`src/rtl/muldiv_sequencer_pkg.sv`:
```
// Shared encodings for the HI/LO multiply/divide sequencer: opcodes, FSM states
// and the default datapath width.
package muldiv_sequencer_pkg;

   localparam int DEFAULT_WIDTH = 32;

   localparam logic [1:0] OP_MULT  = 2'd0;
   localparam logic [1:0] OP_MULTU = 2'd1;
   localparam logic [1:0] OP_DIV   = 2'd2;
   localparam logic [1:0] OP_DIVU  = 2'd3;

   typedef enum logic [1:0] {
      ST_IDLE = 2'd0,
      ST_RUN  = 2'd1,
      ST_FIX  = 2'd2
   } state_t;

endpackage

```
`src/rtl/muldiv_step.sv`:
```
// One iteration of the iterative unit: shift-add multiply on {acc, oper} or
// restoring shift-subtract divide on {acc, oper}, chosen by is_div.
module muldiv_step
   import muldiv_sequencer_pkg::*;
#(
   parameter int WIDTH = DEFAULT_WIDTH
) (
   input  logic             is_div,
   input  logic [WIDTH-1:0] acc,
   input  logic [WIDTH-1:0] oper,
   input  logic [WIDTH-1:0] m,
   output logic [WIDTH-1:0] acc_next,
   output logic [WIDTH-1:0] oper_next
);

   logic [WIDTH:0] sum;
   logic [WIDTH:0] shifted;
   logic           fits;

   // The trial remainder is always below m after a successful subtract, so the
   // low WIDTH bits of the difference are exact.
   always_comb begin
      sum       = {1'b0, acc} + ({(WIDTH+1){oper[0]}} & {1'b0, m});
      shifted   = {acc, oper[WIDTH-1]};
      fits      = (shifted >= {1'b0, m});
      acc_next  = sum[WIDTH:1];
      oper_next = {sum[0], oper[WIDTH-1:1]};
      if (is_div) begin
         acc_next  = fits ? (shifted[WIDTH-1:0] - m) : shifted[WIDTH-1:0];
         oper_next = {oper[WIDTH-2:0], fits};
      end
   end

endmodule

```
`src/rtl/muldiv_sequencer.sv`:
```
// Iterative MULT/MULTU/DIV/DIVU unit owning HI/LO: magnitudes are iterated for
// WIDTH cycles, then signs are fixed up and HI/LO written in one extra cycle.
module muldiv_sequencer
   import muldiv_sequencer_pkg::*;
#(
   parameter int WIDTH = DEFAULT_WIDTH
) (
   input  logic             clk,
   input  logic             rst,
   input  logic             start,
   input  logic [1:0]       op,
   input  logic [WIDTH-1:0] rs_val,
   input  logic [WIDTH-1:0] rt_val,
   input  logic             hilo_read,
   input  logic             hi_write,
   input  logic             lo_write,
   input  logic [WIDTH-1:0] wdata,
   output logic             busy,
   output logic             stall_req,
   output logic             done,
   output logic [WIDTH-1:0] hi,
   output logic [WIDTH-1:0] lo
);

   localparam int CW = $clog2(WIDTH);

   state_t           state, state_next;
   logic [CW-1:0]    count;
   logic [WIDTH-1:0] acc, oper, operand_b;
   logic             is_div, neg_main, neg_rem, div_zero;
   logic             signed_op, div_op, accept;
   logic [WIDTH-1:0] rs_abs, rt_abs;
   logic [WIDTH-1:0] step_acc, step_oper;
   logic [2*WIDTH-1:0] product, product_fix;
   logic [WIDTH-1:0] res_hi, res_lo;

   assign busy      = (state != ST_IDLE);
   assign stall_req = busy & (hilo_read | hi_write | lo_write | start);
   // An MTHI/MTLO in the same EX slot as a start means the start is bogus.
   assign accept    = (state == ST_IDLE) & start & ~hi_write & ~lo_write;

   always_comb begin
      signed_op = 1'b0;
      div_op    = 1'b0;
      case (op)
         OP_MULT:  signed_op = 1'b1;
         OP_MULTU: signed_op = 1'b0;
         OP_DIV: begin
            signed_op = 1'b1;
            div_op    = 1'b1;
         end
         OP_DIVU:  div_op = 1'b1;
         default:  signed_op = 1'b0;
      endcase
      rs_abs = (signed_op && rs_val[WIDTH-1]) ? -rs_val : rs_val;
      rt_abs = (signed_op && rt_val[WIDTH-1]) ? -rt_val : rt_val;
   end

   muldiv_step #(.WIDTH(WIDTH)) u_step (
      .is_div    (is_div),
      .acc       (acc),
      .oper      (oper),
      .m         (operand_b),
      .acc_next  (step_acc),
      .oper_next (step_oper)
   );

   // Sign correction applied in FIX; divide-by-zero forces an all-ones quotient
   // while the remainder correction naturally restores the original dividend.
   always_comb begin
      product     = {acc, oper};
      product_fix = neg_main ? -product : product;
      res_hi      = product_fix[2*WIDTH-1:WIDTH];
      res_lo      = product_fix[WIDTH-1:0];
      if (is_div) begin
         res_lo = div_zero ? {WIDTH{1'b1}} : (neg_main ? -oper : oper);
         res_hi = neg_rem ? -acc : acc;
      end
   end

   always_ff @(posedge clk or posedge rst) begin
      if (rst) state <= ST_IDLE;
      else     state <= state_next;
   end

   always_comb begin
      state_next = state;
      case (state)
         ST_IDLE: if (accept) state_next = ST_RUN;
         ST_RUN:  if (count == CW'(WIDTH - 1)) state_next = ST_FIX;
         ST_FIX:  state_next = ST_IDLE;
         default: state_next = ST_IDLE;
      endcase
   end

   always_ff @(posedge clk or posedge rst) begin
      if (rst) begin
         count     <= '0;
         acc       <= '0;
         oper      <= '0;
         operand_b <= '0;
         is_div    <= 1'b0;
         neg_main  <= 1'b0;
         neg_rem   <= 1'b0;
         div_zero  <= 1'b0;
         hi        <= '0;
         lo        <= '0;
         done      <= 1'b0;
      end else begin
         done <= 1'b0;
         case (state)
            ST_IDLE: begin
               if (accept) begin
                  count     <= '0;
                  acc       <= '0;
                  oper      <= rs_abs;
                  operand_b <= rt_abs;
                  is_div    <= div_op;
                  neg_main  <= signed_op & (rs_val[WIDTH-1] ^ rt_val[WIDTH-1]);
                  neg_rem   <= signed_op & rs_val[WIDTH-1];
                  div_zero  <= div_op & (rt_val == '0);
               end else begin
                  if (hi_write) hi <= wdata;
                  if (lo_write) lo <= wdata;
               end
            end
            ST_RUN: begin
               acc   <= step_acc;
               oper  <= step_oper;
               count <= count + 1'b1;
            end
            ST_FIX: begin
               hi   <= res_hi;
               lo   <= res_lo;
               done <= 1'b1;
            end
            default: done <= 1'b0;
         endcase
      end
   end

endmodule
```
`config.mk`:
```
export PLATFORM = asap7
export DESIGN_NAME = muldiv_sequencer
export DESIGN_NICKNAME = d
export VERILOG_FILES = /design/src/rtl/muldiv_sequencer_pkg.sv /design/src/rtl/muldiv_step.sv /design/src/rtl/muldiv_sequencer.sv
export SDC_FILE = /design/constraint.sdc
export NUM_CORES = 1
export LEC_CHECK = 0
export ABC_AREA = 1
export BUFFER_PORTS_ARGS = -buffer_cell BUFx3_ASAP7_75t_R
export CAP_MARGIN = 5
export CORE_ASPECT_RATIO = 0.8
export CORE_MARGIN = 0.75
export CORE_UTILIZATION = 56
export CORNER = BC
export CTS_BUF_LIST = BUFx4_ASAP7_75t_R BUFx8_ASAP7_75t_R
export CTS_CLUSTER_DIAMETER = 50
export DETAILED_ROUTE_END_ITERATION = 8
export PLACE_DENSITY = 0.8
export SLEW_MARGIN = 20
export SYNTH_ARGS = -nofsm -noshare
export SYNTH_HDL_FRONTEND = slang
export SYNTH_SLANG_ARGS = --single-unit
```
`constraint.sdc`:
```
# times in ps, capacitances in fF
create_clock -name clk -period 455 [get_ports clk]
set_input_delay 136.5 -clock clk [delete_from_list [all_inputs] [get_ports clk]]
set_output_delay 136.5 -clock clk [all_outputs]
set_load 5 [all_outputs]
```
# Yosys cells after proc, flatten, opt, wreduce, memory -nomap -nowiden
# Cells that the tools add are included.
[totals] wordCells=89 ff_bits=172 output_inout_bits=67
[classes] n_reduce_logical=15 order_cmp=1 muxes=29 addsub=8 eq_ne=10 bitwise=14
[op_table] cell="32-bit 2-to-1 mux" count=16
[op_table] cell="32-bit case mux with 2 select lines" count=4
[op_table] cell="32-bit negation" count=4
[op_table] cell="64-bit 2-to-1 mux" count=1
[op_table] cell="64-bit negation" count=1
[op_table] cell="32-bit by 33-bit adder with 33-bit output" count=1
[op_table] cell="33-bit by 32-bit AND with 33-bit output" count=1
[op_table] cell="33-bit by 32-bit greater-or-equal comparator with 1-bit output" count=1
[op_table] cell="32-bit zero test" count=1
[op_table] cell="32-bit subtractor" count=1
[op_table] cell="2-bit != test, second input constant" count=5
[op_table] cell="5-bit case mux with 2 select lines" count=1
[op_table] cell="1-bit AND" count=7
[op_table] cell="2-bit equality test, second input constant" count=3
[op_table] cell="2-bit AND reduction" count=3
[op_table] cell="3-bit AND reduction" count=2
[op_table] cell="2-bit nonzero test" count=3
[op_table] cell="5-bit by 1-bit adder with 5-bit output, second input constant" count=1
[op_table] cell="5-bit equality test, second input constant" count=1
[op_table] cell="5-bit 2-to-1 mux" count=1
[op_table] cell="2-bit zero test" count=2
[op_table] cell="2-bit 2-to-1 mux" count=2
[op_table] cell="2-bit case mux with 2 select lines" count=1
[op_table] cell="2-bit OR reduction" count=2
[op_table] cell="other kinds (6)" count=12

# Longest topological paths before layout
# Gate-level depths: netlist of the first run.
[depth] ltp_word=7 depth_mapped=17

# By module
# From an unflattened synthesis of the first run, not the netlist that was laid out.
[hier_totals] cells_unflattened=2896 area_unflattened_um2=320.410
[modules_own_cells] module="muldiv_sequencer" area_per_inst_um2=199.032 n_inst=1 seq_area_each_um2=65.202 cells_per_inst=1641
[modules_own_cells] module="muldiv_step" area_per_inst_um2=121.378 n_inst=1 seq_area_each_um2=0.000 cells_per_inst=1255

# Worst setup path after synthesis of the first run
# Ideal clock, no wire load.
[synth_timing] path_type="input port to flip-flop" from="in rs_val[1]" to="reg oper[26]" setup_time_ps=5.8 t_arrival_ps=334.4 n_path_buf=0 required_time_ps=449.2 cell_stages=12 slack_ps=114.8 cell_sequence="NOR2x1 -> NAND3x1 -> NOR2x1 -> NAND3x1 -> NOR2x1 -> NAND2x1 -> NOR2x1 -> NAND3x1 -> AND2x2 -> OAI21x1 -> NAND2x1 -> AOI21x1"
[synth_via] elab_chain_len=4
[synth_lines] item="from (decl)" line="muldiv_sequencer.sv:12" text="input logic [WIDTH-1:0] rs_val,"
[synth_lines] item="32-bit negation" line="muldiv_sequencer.sv:55" text="rs_abs = (signed_op && rs_val[WIDTH-1]) ? -rs_val : rs_val;"
[synth_lines] item="32-bit 2-to-1 mux" line="muldiv_sequencer.sv:55"
[synth_lines] item="32-bit 2-to-1 mux" line="muldiv_sequencer.sv:113" text="if (accept) begin"
[synth_lines] item="32-bit case mux with 2 select lines" line="muldiv_sequencer.sv:111" text="case (state)"
[synth_lines] item="to (signal assigned)" line="muldiv_sequencer.sv:116" text="oper <= rs_abs;"
[synth_lines] item="to (signal assigned)" line="muldiv_sequencer.sv:129" text="oper <= step_oper;"
[synth_lines] item="to (decl)" line="muldiv_sequencer.sv:29" text="logic [WIDTH-1:0] acc, oper, operand_b;"
# Every way passes these cells. The select of a mux whose other input is x is not followed.
# A chain may end at the register's enable or synchronous reset.

# Final worst setup path of the first run
[layout_timing] from="reg oper[0]" to="reg acc[26]"
[layout_via] elab_chain_len=4
[layout_lines] item="33-bit by 32-bit AND with 33-bit output" line="muldiv_step.sv:23" text="sum = {1'b0, acc} + ({(WIDTH+1){oper[0]}} & {1'b0, m});"
[layout_lines] item="32-bit by 33-bit adder with 33-bit output" line="muldiv_step.sv:23"
[layout_lines] item="32-bit 2-to-1 mux" line="muldiv_step.sv:28" text="if (is_div) begin"
[layout_lines] item="32-bit case mux with 2 select lines" line="muldiv_sequencer.sv:111"
[layout_lines] item="to (signal assigned)" line="muldiv_sequencer.sv:128" text="acc <= step_acc;"
[layout_lines] item="to (decl)" line="muldiv_sequencer.sv:29"
# Every way passes these cells.

==> results of run 1 <==
layout make-up:
class	instances	area [sq um]	area share, %
clock buffers	18	3.15	0.939
clock inverters	14	3.13	0.935
inverters	414	18.4	5.50
multi-input cells	2063	215	64.0
flip-flops and latches	172	65.2	19.4
well taps	193	5.63	1.68
tie cells	172	7.52	2.24
repair buffers	198	17.7	5.27
where the power goes:
group | leakage [nW] | switching [mW] | total, mW | internal, mW
Combinational | 166 | 4.02 | 6.73 | 2.71
Sequential | 20.2 | 0.531 | 1.53 | 0.995
Clock | 4.14 | 0.272 | 0.481 | 0.210
Yosys cell counts (all sizes together):
cell type	n	area share (%)
NOR3	6	0.31
INV	414	5.9
FA	2	0.13
AND4	23	0.76
OR3	17	0.48
XOR2	91	4.7
AOI221	1	0.066
NAND3	31	1.6
OA22	10	0.47
OR4	9	0.30
AO221	1	0.047
AO32	3	0.11
NAND2	356	10
AND2	150	4.2
AOI21	243	9.2
OAI22	4	0.19
XNOR2	37	1.9
OR5	2	0.075
AOI211	6	0.34
AND3	77	2.2
MAJ	5	0.21
DFFASRHQN	172	21
NOR2	308	8.8
OA21	122	4.0
BUF	149	3.8
OAI21	241	9.1
AOI22	43	2.0
AND5	2	0.075
TIEHI	1	0.014
OR2	13	0.37
AO21	260	7.3
per-stage QoR:
step | instance area, sq um | utilization, % | power [mW]
global placement | 329 | 60.3 | 8.05
floorplan | 317 | - | 7.26
finish | 335 | 61.5 | 8.74
global route | 335 | 61.5 | 8.98
CTS | 335 | 61.5 | 8.61
detailed placement | 329 | 60.3 | 8.14
critical path, delay by kind of cell, from the launching register on:
kind / cells / cell delay, ps
and+or+nand+nor: 8 / 143
buffers and inverters: 3 / 52
xor gates and xnor gates: 1 / 37
AOI/OAI and AO/OA: 2 / 21
DFF: 1 / 61
flip-flops by register name, summed over array words and instances (netlist names):
register   count
acc           32
count          5
div_zero       1
done           1
hi            32
is_div         1
lo            32
neg_main       1
neg_rem        1
oper          32
operand_b     32
state          2
cells by family (layout without fill, tap and decap cells):
kind of cell             Yosys count  in the layout  share of synthesized area [%]
buffers and inverters            563            644                           9.69
flip-flops                       172            172                           21.1
XOR/XNOR                         128            128                           6.64
AO/OA/AOI/OAI                    934            934                           32.9
other                              1            172                         0.0141
AND/OR/NAND/NOR                  994            994                           29.4
adder cells (fa/ha/maj)            7              7                          0.344
layout by cell type (no fill, tap or decap), types with 31 or more instances in the layout:
master	synthesis	final
AOI21x1	243	243
NOR2x1	304	303
AND3x1	77	77
AND2x2	150	150
XNOR2x2	35	35
INVx1	404	400
NAND3x1	31	31
NAND2x1	347	347
DFFASRHQNx1	172	172
XOR2x2	91	91
TIEHIx1	1	172
OA21x2	122	122
AO21x1	260	259
OAI21x1	241	241
BUFx3	19	192
AOI22x1	43	43
layer usage:
metal / track usage, % / wire length, um / share of wire (%)
M3: 29.2 / 3700 / 44
M4: 8.57 / 1610 / 19
M5: 2.56 / 176 / 2.1
M2: 39.4 / 2910 / 35
M6: 0.450 / 34 / 0.40
M7: 0 / 0 / 0
how the worst max path moves through the flow:
stage               end  slack [ps]  cells past startpoint
4_1_cts         acc[17]         103                     14
6_report        acc[26]          82                     14
2_1_floorplan  oper[26]         115                     12
5_1_grt         acc[26]          79                     14
3_3_place_gp   oper[22]          85                     13
3_5_place_dp   oper[22]          80                     13
==> metrics.md, run 1 <==
| Metric | Value |
|---|---|
| Clock skew | `5.76 ps` |
| Reg clk slew, reported paths | `16 ps` |
| Die X | `27.8 um` |
| Vias per inst | `7.91` |
| Final wirelength | `8420 um` |
| Final hold slack | `39.9 ps` |
| Pre-CTS setup slack | `79.7 ps` |
| Startpoint Class | `register` |
| Clk sink count | `172` |
| Die area | `626 sq um` |
| Final hold vios | `0` |
| Avg Cell Area, Syn | `0.111 sq um` |
| Post-synthesis register bit count | `172` |
| H-tree Lvls | `4` |
| GR Overflow Total | `0` |
| Tcrit/Tclk final | `82.1%` |
| Mapped Area | `310 sq um` |
| HP Start | `lo[13]` |
| Worst EP arrival | `414 ps` |
| Reg2Reg Launch Point | `oper[0]` |
| Reg2Reg Capture Point | `acc[26]` |
| Max Cap Viol | `0` |
| Worst Path Max Fanout | `47` |
| First-pass GRT wire length | `12700 um` |
| Worst Hold Depth | `1` |
| # hold bufs at CTS | `0` |
| Final nets | `3144` |
| CTS tree | `built` |
| Final setup violation count | `0` |
| Rel. slew slack | `30.3%` |
| Postcts setup bufs | `0` |
| RSZ-0062 raised after global routing | `false` |
| Fin cells | `3244` |
| Synth Warn # | `1` |
| Crit path max-delay cell type | `DFFASRHQNx1` |
| Post-route ant nets | `0` |
| Worst skew pair latency | `57 ps` |
| GP Congestion | `0.660` |
| Peak supply drop | `9.55 mV` |
| Setup TNS | `0 ps` |
| CP Class | `register to register` |
| DR vias | `25.7k` |
| Gates resized, CTS repair | `0` |
| Fraction of layout cells with a size suffix above 1 | `22.5%` |
| Chip height | `22.5 um` |
| DRT Pass-1 Iters | `4` |
| Area Growth Syn to Fin | `8.31%` |
| Worst-case reg-to-reg path depth | `14` |
| Largest net degree at the start of global routing | `72` |
| Crit-path max cell delay | `61 ps` |
| I/O pin cnt | `171` |
| Initial DRC Count | `659` |
| Gr usage total | `16.2%` |
| Critical path capture point type | `register` |
| Buffers on Ports | `170` |
| R2R Setup Slk | `82 ps` |
| DRC Markers | `0` |
| Core ar. | `546 sq um` |
| Starting Density | `56.7%` |
| Post-Syn Instances | `2799` |
| Cells after DPL | `3212` |
| Yosys cell types | `43` |
| TritonCTS Buffers | `17` |
| WP data required | `496 ps` |
| Setup WS post-layout | `81.6 ps` |
| Fin crit period | `373 ps` |
| CTS root buf | `BUFx8` |
| ANT cells | `0` |
| Cell Chain, Critical Path | `BUFx6f, NOR2x1, XOR2x2, INVx1, NAND2x1, NOR2x1, NAND2x1, OR2x2, NOR2x1, INVx1, NAND3x1, AOI21x1, OAI21x1, NAND2x1` |
| Fillers | `2960` |
| PD cells | `26100 nW/um^2` |
| Max-slew violation count | `0` |
| Wire length per cell | `2.60 um` |
| Launch point of the worst path | `oper[0]` |
| Rows | `77` |
| Actual slew at the worst max-slew pin | `223 ps` |
| DP HPWL | `6840 um` |
| Hold Crit Class | `register to register` |
| Status | `finished, final reports clean` |
| Longest Clk Path Bufs | `2` |
| Fmax | `2680 MHz` |
| Vias in the first global route | `22.9k` |
| Post-synthesis sequential area ratio | `21.1%` |
| Hold EP | `lo[13]` |
| Leakage | `190 nW` |
Note: power is estimated with default switching activity, not from simulation.
==> inputs of run 2 (changes only) <==
Settings changed: ABC_AREA 1 to 0, PLACE_DENSITY 0.8 to 0.77.
Clock period 455 ps to 367 ps, I/O delays scaled along.
==> run 2 against run 1 <==
  * Non-clock buffer count increased by 104
  * First-iteration DRC count increased by 20%
  * Sequential cell count unchanged
  * Total power increased by 20%
  * Die area decreased by 13%
  * Wire length decreased by 13%
  * Synthesized cell count decreased by 23%
  * Sequential power increased by 22%
  * Cell count decreased by 19%
  * Area after synthesis decreased by 14%
  * Highest routed layer unchanged
==> metrics.md, run 2 <==
| Metric | Value |
|---|---|
| Status | `finished, final reports clean (unchanged)` |
| Crit-path max cell delay | `41 ps (was 61 ps)` |
| Post-Syn Instances | `2151 (was 2799)` |
| Wire length per cell | `2.80 um (was 2.60 um)` |
| DRT Pass-1 Iters | `4 (unchanged)` |
| Final hold vios | `0 (unchanged)` |
| Post-synthesis register bit count | `172 (unchanged)` |
| Clock skew | `5.26 ps (was 5.76 ps)` |
| # hold bufs at CTS | `0 (unchanged)` |
| Cell Chain, Critical Path | `BUFx3, OR5x1, OR5x1, OR4x2, OR5x1, OR3x2, OR5x1, BUFx3, OA21x2, XOR2x2, OA21x2 (was BUFx6f, NOR2x1, XOR2x2, INVx1, NAND2x1, NOR2x1, NAND2x1, OR2x2, NOR2x1, INVx1, NAND3x1, AOI21x1, OAI21x1, NAND2x1)` |
| CTS root buf | `BUFx8 (unchanged)` |
| Postcts setup bufs | `0 (unchanged)` |
| Tcrit/Tclk final | `98.5%` |
| Leakage | `185 nW (was 190 nW)` |
| Most frequent cell on the critical path | `OR5x1` |
| Rows | `71 (was 77)` |
| Cell family with most CP delay | `simple AND/OR/NAND/NOR gates (unchanged)` |
| PD cells | `35100 nW/um^2 (was 26100 nW/um^2)` |
| Post-synthesis sequential area ratio | `24.5% (was 21.1%)` |
| I/O pin cnt | `171 (unchanged)` |
| Yosys cell types | `44 (was 43)` |
| WP data required | `404 ps (was 496 ps)` |
| Initial DRC Count | `790 (was 659)` |
| Starting Density | `57.0% (was 56.7%)` |
| ANT cells | `0 (unchanged)` |
| Max Cap Viol | `0 (unchanged)` |
| Hold Crit Class | `register to register (unchanged)` |
| RSZ-0062 raised after global routing | `false (unchanged)` |
| Ranking of synthesized cells by area | `DFFASRHQNx1, XNOR2x2, AO21x1 (was DFFASRHQNx1, NAND2x1, AOI21x1)` |
| Area Growth Syn to Fin | `11.7% (was 8.31%)` |
| First-pass GRT wire length | `10800 um (was 12700 um)` |
| Fin crit period | `362 ps` |
| H-tree Lvls | `4 (unchanged)` |
| Longest Clk Path Bufs | `2 (unchanged)` |
| Vias per inst | `8.65 (was 7.91)` |
| Post-layout util | `63.7% (was 61.5%)` |
| Synth cell count leaders | `AO21x1, XNOR2x2, DFFASRHQNx1, BUFx2, INVx1 (was INVx1, NAND2x1, NOR2x1, AO21x1, AOI21x1)` |
| Most frequent cells in the layout | `BUFx3, AO21x1, XNOR2x2, DFFASRHQNx1, TIEHIx1 (was INVx1, NAND2x1, NOR2x1, AO21x1, AOI21x1)` |
| Synth Warn # | `1 (unchanged)` |
| Post-route ant nets | `0 (unchanged)` |
| Fmax | `2770 MHz` |
| Actual slew at the worst max-slew pin | `220 ps (was 223 ps)` |
| Asr flop ratio synth | `100% (unchanged)` |
| Setup TNS | `0 ps (unchanged)` |
| Peak supply drop | `8.52 mV (was 9.55 mV)` |
| Chip height | `21.0 um (was 22.5 um)` |
| Die area | `543 sq um (was 626 sq um)` |
| CP Class | `primary input to register (was register to register)` |
| Startpoint Class | `primary input (was register)` |
| Final nets | `2577 (was 3144)` |
| Avg Cell Area, Syn | `0.124 sq um (was 0.111 sq um)` |
| Worst skew pair latency | `54 ps (was 57 ps)` |
| Clk sink count | `172 (unchanged)` |
| Max-slew violation count | `0 (unchanged)` |
| Commonest non-fill, non-tap cell in the layout | `BUFx3 (was INVx1)` |
| GP Congestion | `0.628 (was 0.660)` |
| Buf+Inv Stages, Crit Path | `2 (was 3)` |
| DRC Markers | `0 (unchanged)` |
| Final wirelength | `7340 um (was 8420 um)` |
| Core ar. | `467 sq um (was 546 sq um)` |
| Crit path max-delay cell type | `OR5x1 (was DFFASRHQNx1)` |
| CTS tree | `built (unchanged)` |
| Critical path capture point type | `register (unchanged)` |
| Final setup violation count | `0 (unchanged)` |
| Gates resized, CTS repair | `0 (unchanged)` |
| Reg clk slew, reported paths | `14 ps (was 16 ps)` |
| GR Overflow Total | `0 (unchanged)` |
| Largest net degree at the start of global routing | `78 (was 72)` |
| DP HPWL | `5760 um (was 6840 um)` |
| Worst Path Max Fanout | `4 (was 47)` |
| TritonCTS Buffers | `17 (unchanged)` |
| Vias in the first global route | `19.2k (was 22.9k)` |
| Gr usage total | `16.1% (was 16.2%)` |
| Fraction of layout cells with a size suffix above 1 | `43.8% (was 22.5%)` |
| Yosys top cell by area | `DFFASRHQNx1 (unchanged)` |
| Top FF cell, synth | `DFFASRHQNx1 (unchanged)` |
| Worst EP arrival | `398 ps (was 414 ps)` |
| Most frequent cell after synthesis | `AO21x1 (was INVx1)` |
| Mapped Area | `266 sq um (was 310 sq um)` |
| Buffers on Ports | `170 (unchanged)` |
| Die X | `25.9 um (was 27.8 um)` |
| Rel. slew slack | `31.4% (was 30.3%)` |
| Post-synth top area share | `24.5% (was 21.1%)` |
| DR vias | `22.7k (was 25.7k)` |
[run 2: path summary, 6_finish.rpt]
path                                start             to  slack (ps)  depth (start not counted)
worst max-delay path            rt_val[0]  operand_b[29]           5                         11
worst min-delay path                hi[0]          hi[0]          43                          1
worst max register to register    oper[0]        acc[27]           6                         12
worst min register to register      hi[0]          hi[0]          43                          1
max in group asynchronous             rst         is_div         174                          3
min in group asynchronous             rst        acc[16]          67                          2
[run 2: worst register-to-register path, stage delays in order (launching register included)]
cell,delay (ps)
DFFASRHQNx1,57
BUFx6f,25
BUFx3,31
NOR2x1,12
XNOR2x2,29
AO32x1,30
AO21x1,21
AO32x1,22
AO22x1,22
AO221x1,29
AOI21x1,19
XNOR2x2,29
AO222x2,27
[run 2: cell families (layout without fill, tap and decap cells)]
kind of cell	Yosys count	after routing	synth area share, %
xor gates and xnor gates	257	257	15.5
AOI/OAI and AO/OA	686	686	28.0
other	1	172	0.0164
DFF	172	172	24.5
adders and majority gates	38	38	1.93
and+or+nand+nor	662	662	22.6
buffers and inverters	335	497	7.39
[run 2: cell type report]
cell class / instances / area, sq um
clock buffer: 21 / 3.53
clock inverter: 11 / 1.65
fill: 2485 / 170
inverter: 163 / 7.16
multi-input combinational: 1643 / 181
sequential: 172 / 65.2
tap: 142 / 4.14
tie: 172 / 7.52
timing repair buffer: 302 / 26.9
[run 2: per-stage QoR]
stage | hold slack (ps) | setup WS, ps | cell area (sq um) | instances | power [mW]
after floorplan | 38.0 | -39.5 | 275 | 2322 | 8.45
final | 42.7 | 5.43 | 297 | 2626 | 10.4
after detailed placement | 42.1 | -45.3 | 292 | 2593 | 9.75
after CTS | 42.3 | 9.72 | 297 | 2625 | 10.3
after global placement | 41.3 | -43.3 | 292 | 2593 | 9.67
after global routing | 43.8 | 0.606 | 297 | 2626 | 10.7
[run 2: routing by layer]
metal	up-vias	global-route usage [%]	wire length (um)
M1	7952	-	-
M2	12200	40.8	2580
M3	2301	28.9	3210
M4	225	6.32	1360
M5	8	3.54	187
M6	0	0	6
M7	-	0	0
[run 2: where the power goes]
group / internal (mW) / leakage (nW) / switching [mW]
clock: 0.267 / 3.82 / 0.293
combinational: 4.31 / 160 / 3.72
sequential: 1.27 / 20.3 / 0.584
==> inputs of run 3 (changes only) <==
Settings changed: CAP_MARGIN 5 to default, MAX_ROUTING_LAYER from default to M5.
==> run 3 against run 2 <==
  * Wire length rose by 0.18%
  * Global-route usage increased by 4.8 points
  * Critical path type unchanged
  * Non-clock buffer count up 1
==> metrics.md, run 3 (same netlist as run 2, synthesis figures left out) <==
| Metric | Value |
|---|---|
| Switching Fraction | `43.8% (was 44.0%)` |
| Clock power frac | `5.3% (was 5.4%)` |
| Wire length per cell | `2.80 um (about the same)` |
| Vias in the first global route | `19.3k (was 19.2k)` |
| Cells after DPL | `2591 (was 2593)` |
| Peak supply drop | `8.49 mV (was 8.52 mV)` |
| ANT cells | `0 (unchanged)` |
| Most frequent cells in the layout | `BUFx3, AO21x1, XNOR2x2, DFFASRHQNx1, TIEHIx1 (unchanged)` |
| Vias per inst | `8.48 (was 8.65)` |
| DR vias | `22.3k (was 22.7k)` |
| CTS tree | `built (unchanged)` |
| Actual slew at the worst max-slew pin | `163 ps (was 220 ps)` |
| GP Congestion | `0.701 (was 0.628)` |
| PD cells | `35200 nW/um^2 (was 35100 nW/um^2)` |
| Commonest non-fill, non-tap cell in the layout | `BUFx3 (unchanged)` |
| DRT Pass-1 Iters | `4 (unchanged)` |
| Max-slew violation count | `0 (unchanged)` |
| Fin cells | `2626 (unchanged)` |
| First-pass GRT wire length | `10800 um (about the same)` |
| WL M3 | `3190 um (was 3210 um)` |
| Initial DRC Count | `750 (was 790)` |
| H-tree Lvls | `4 (unchanged)` |
| Logic pwr share | `77.0% (was 76.9%)` |
| Final hold vios | `0 (unchanged)` |
| Clock skew | `4.71 ps (was 5.26 ps)` |
| Post-route ant nets | `0 (unchanged)` |
| Core ar. | `467 sq um (unchanged)` |
| Longest Clk Path Bufs | `2 (unchanged)` |
| Critical path capture point type | `register (unchanged)` |
| Fraction of layout cells with a size suffix above 1 | `43.9% (was 43.8%)` |
| Worst EP arrival | `395 ps (was 398 ps)` |
| Status | `finished, final reports clean (unchanged)` |
| Final nets | `2578 (was 2577)` |
| I/O pin cnt | `171 (unchanged)` |
| DRC Markers | `0 (unchanged)` |
| CP Class | `primary input to register (unchanged)` |
| Sequential cell fraction of total power | `17.7% (was 17.8%)` |
| Clk sink count | `172 (unchanged)` |
| Final wirelength | `7360 um (was 7340 um)` |
| Fin crit period | `359 ps (was 362 ps)` |
| M2 Wirelength | `2620 um (was 2580 um)` |
| Tcrit/Tclk final | `97.8% (was 98.5%)` |
| Max Cap Viol | `0 (unchanged)` |
| Final setup violation count | `0 (unchanged)` |
| Area Growth Syn to Fin | `11.7% (about the same)` |
| Buffers on Ports | `170 (unchanged)` |
| Pint | `5.88 mW (was 5.85 mW)` |
| # hold bufs at CTS | `0 (unchanged)` |
| Fillers | `2442 (was 2485)` |
| Reg clk slew, reported paths | `13 ps (was 14 ps)` |
| CTS root buf | `BUFx8 (unchanged)` |
| Worst Path Max Fanout | `4 (unchanged)` |
| Die area | `543 sq um (unchanged)` |
| TritonCTS Buffers | `17 (unchanged)` |
| Die X | `25.9 um (unchanged)` |
| Fmax | `2790 MHz (was 2770 MHz)` |
| M4 WL | `1330 um (was 1360 um)` |
| WP data required | `404 ps (about the same)` |
| Rel. slew slack | `48.9% (was 31.4%)` |
| Largest net degree at the start of global routing | `78 (unchanged)` |
| GR Overflow Total | `0 (unchanged)` |
| DP HPWL | `5760 um (about the same)` |
| Leakage | `185 nW (about the same)` |
| Starting Density | `57.0% (unchanged)` |
| Rows | `71 (unchanged)` |
| Worst skew pair latency | `53 ps (was 54 ps)` |
| Hold Crit Class | `register to register (unchanged)` |
| Gr usage total | `20.9% (was 16.1%)` |
| Post-layout util | `63.7% (about the same)` |
| Sw power | `4.58 mW (was 4.59 mW)` |
| Chip height | `21.0 um (unchanged)` |
| Startpoint Class | `primary input (unchanged)` |
| RSZ-0062 raised after global routing | `false (unchanged)` |
run 3: what timing repair did:
item                       CTS  global route
setup buffers                0             3
gates resized for setup      0             3
setup endpoints to repair    0             5
run 3: critical path, cell delays in order:
cell and delay [ps]:
BUFx3 11, OR5x1 40, OR5x1 33, OR4x2 31
OR5x1 31, OR3x2 30, OR5x1 34, BUFx3 17
OA21x2 17, XOR2x2 24, OA21x2 15
run 3: worst paths after layout:
kind                            from       endpoint  slack (ps)  cells past startpoint
hold / removal                 hi[0]          hi[0]          43                      1
max in group asynchronous        rst       state[1]         189                      3
setup / recovery           rt_val[0]  operand_b[29]           8                     11
hold reg to reg                hi[0]          hi[0]          43                      1
min in group asynchronous        rst        acc[16]          79                      2
setup reg to reg             oper[0]        acc[27]          11                     13
run 3: metal layers:
layer / vias up / track usage, % / part of all wire [%]
M7: - / - / 0
M6: 0 / - / 0
M5: 0 / 3.78 / 3.0
M4: 227 / 6.68 / 18
M3: 2134 / 28.5 / 43
M2: 12000 / 40.3 / 36
M1: 7953 / - / -
run 3: final cells by class:
cell class | instances | area (sq um) | area share [%]
clock buffers | 23 | 3.81 | 1.28
clock inverters | 8 | 0.700 | 0.235
inverters | 163 | 7.16 | 2.41
multi-input cells | 1643 | 181 | 61.0
flip-flops and latches | 172 | 65.2 | 21.9
well taps | 142 | 4.14 | 1.39
tie cells | 172 | 7.52 | 2.53
repair buffers | 303 | 27.4 | 9.22
run 3: power groups by stage:
| stage | combinational [mW] | sequential, mW | clock (mW) |
|---|---|---|---|
| after floorplan | 6.95 | 1.51 | 0 |
| after global placement | 7.83 | 1.84 | 0 |
| after detailed placement | 7.90 | 1.85 | 0 |
| after CTS | 7.92 | 1.83 | 0.557 |
| after global routing | 8.26 | 1.87 | 0.578 |
| final | 8.05 | 1.85 | 0.557 |
run 3: stage by stage:
step	area, sq um	setup TNS [ps]	power, mW	worst slack, ps	hold slack [ps]
after floorplan	275	-174	8.45	-39.5	38.0
after CTS	297	0	10.3	6.55	42.1
after detailed placement	292	-370	9.75	-48.6	41.9
after global placement	292	-269	9.68	-45.4	41.3
after global routing	297	0	10.7	5.26	44.2
final	297	0	10.5	8.22	43.1
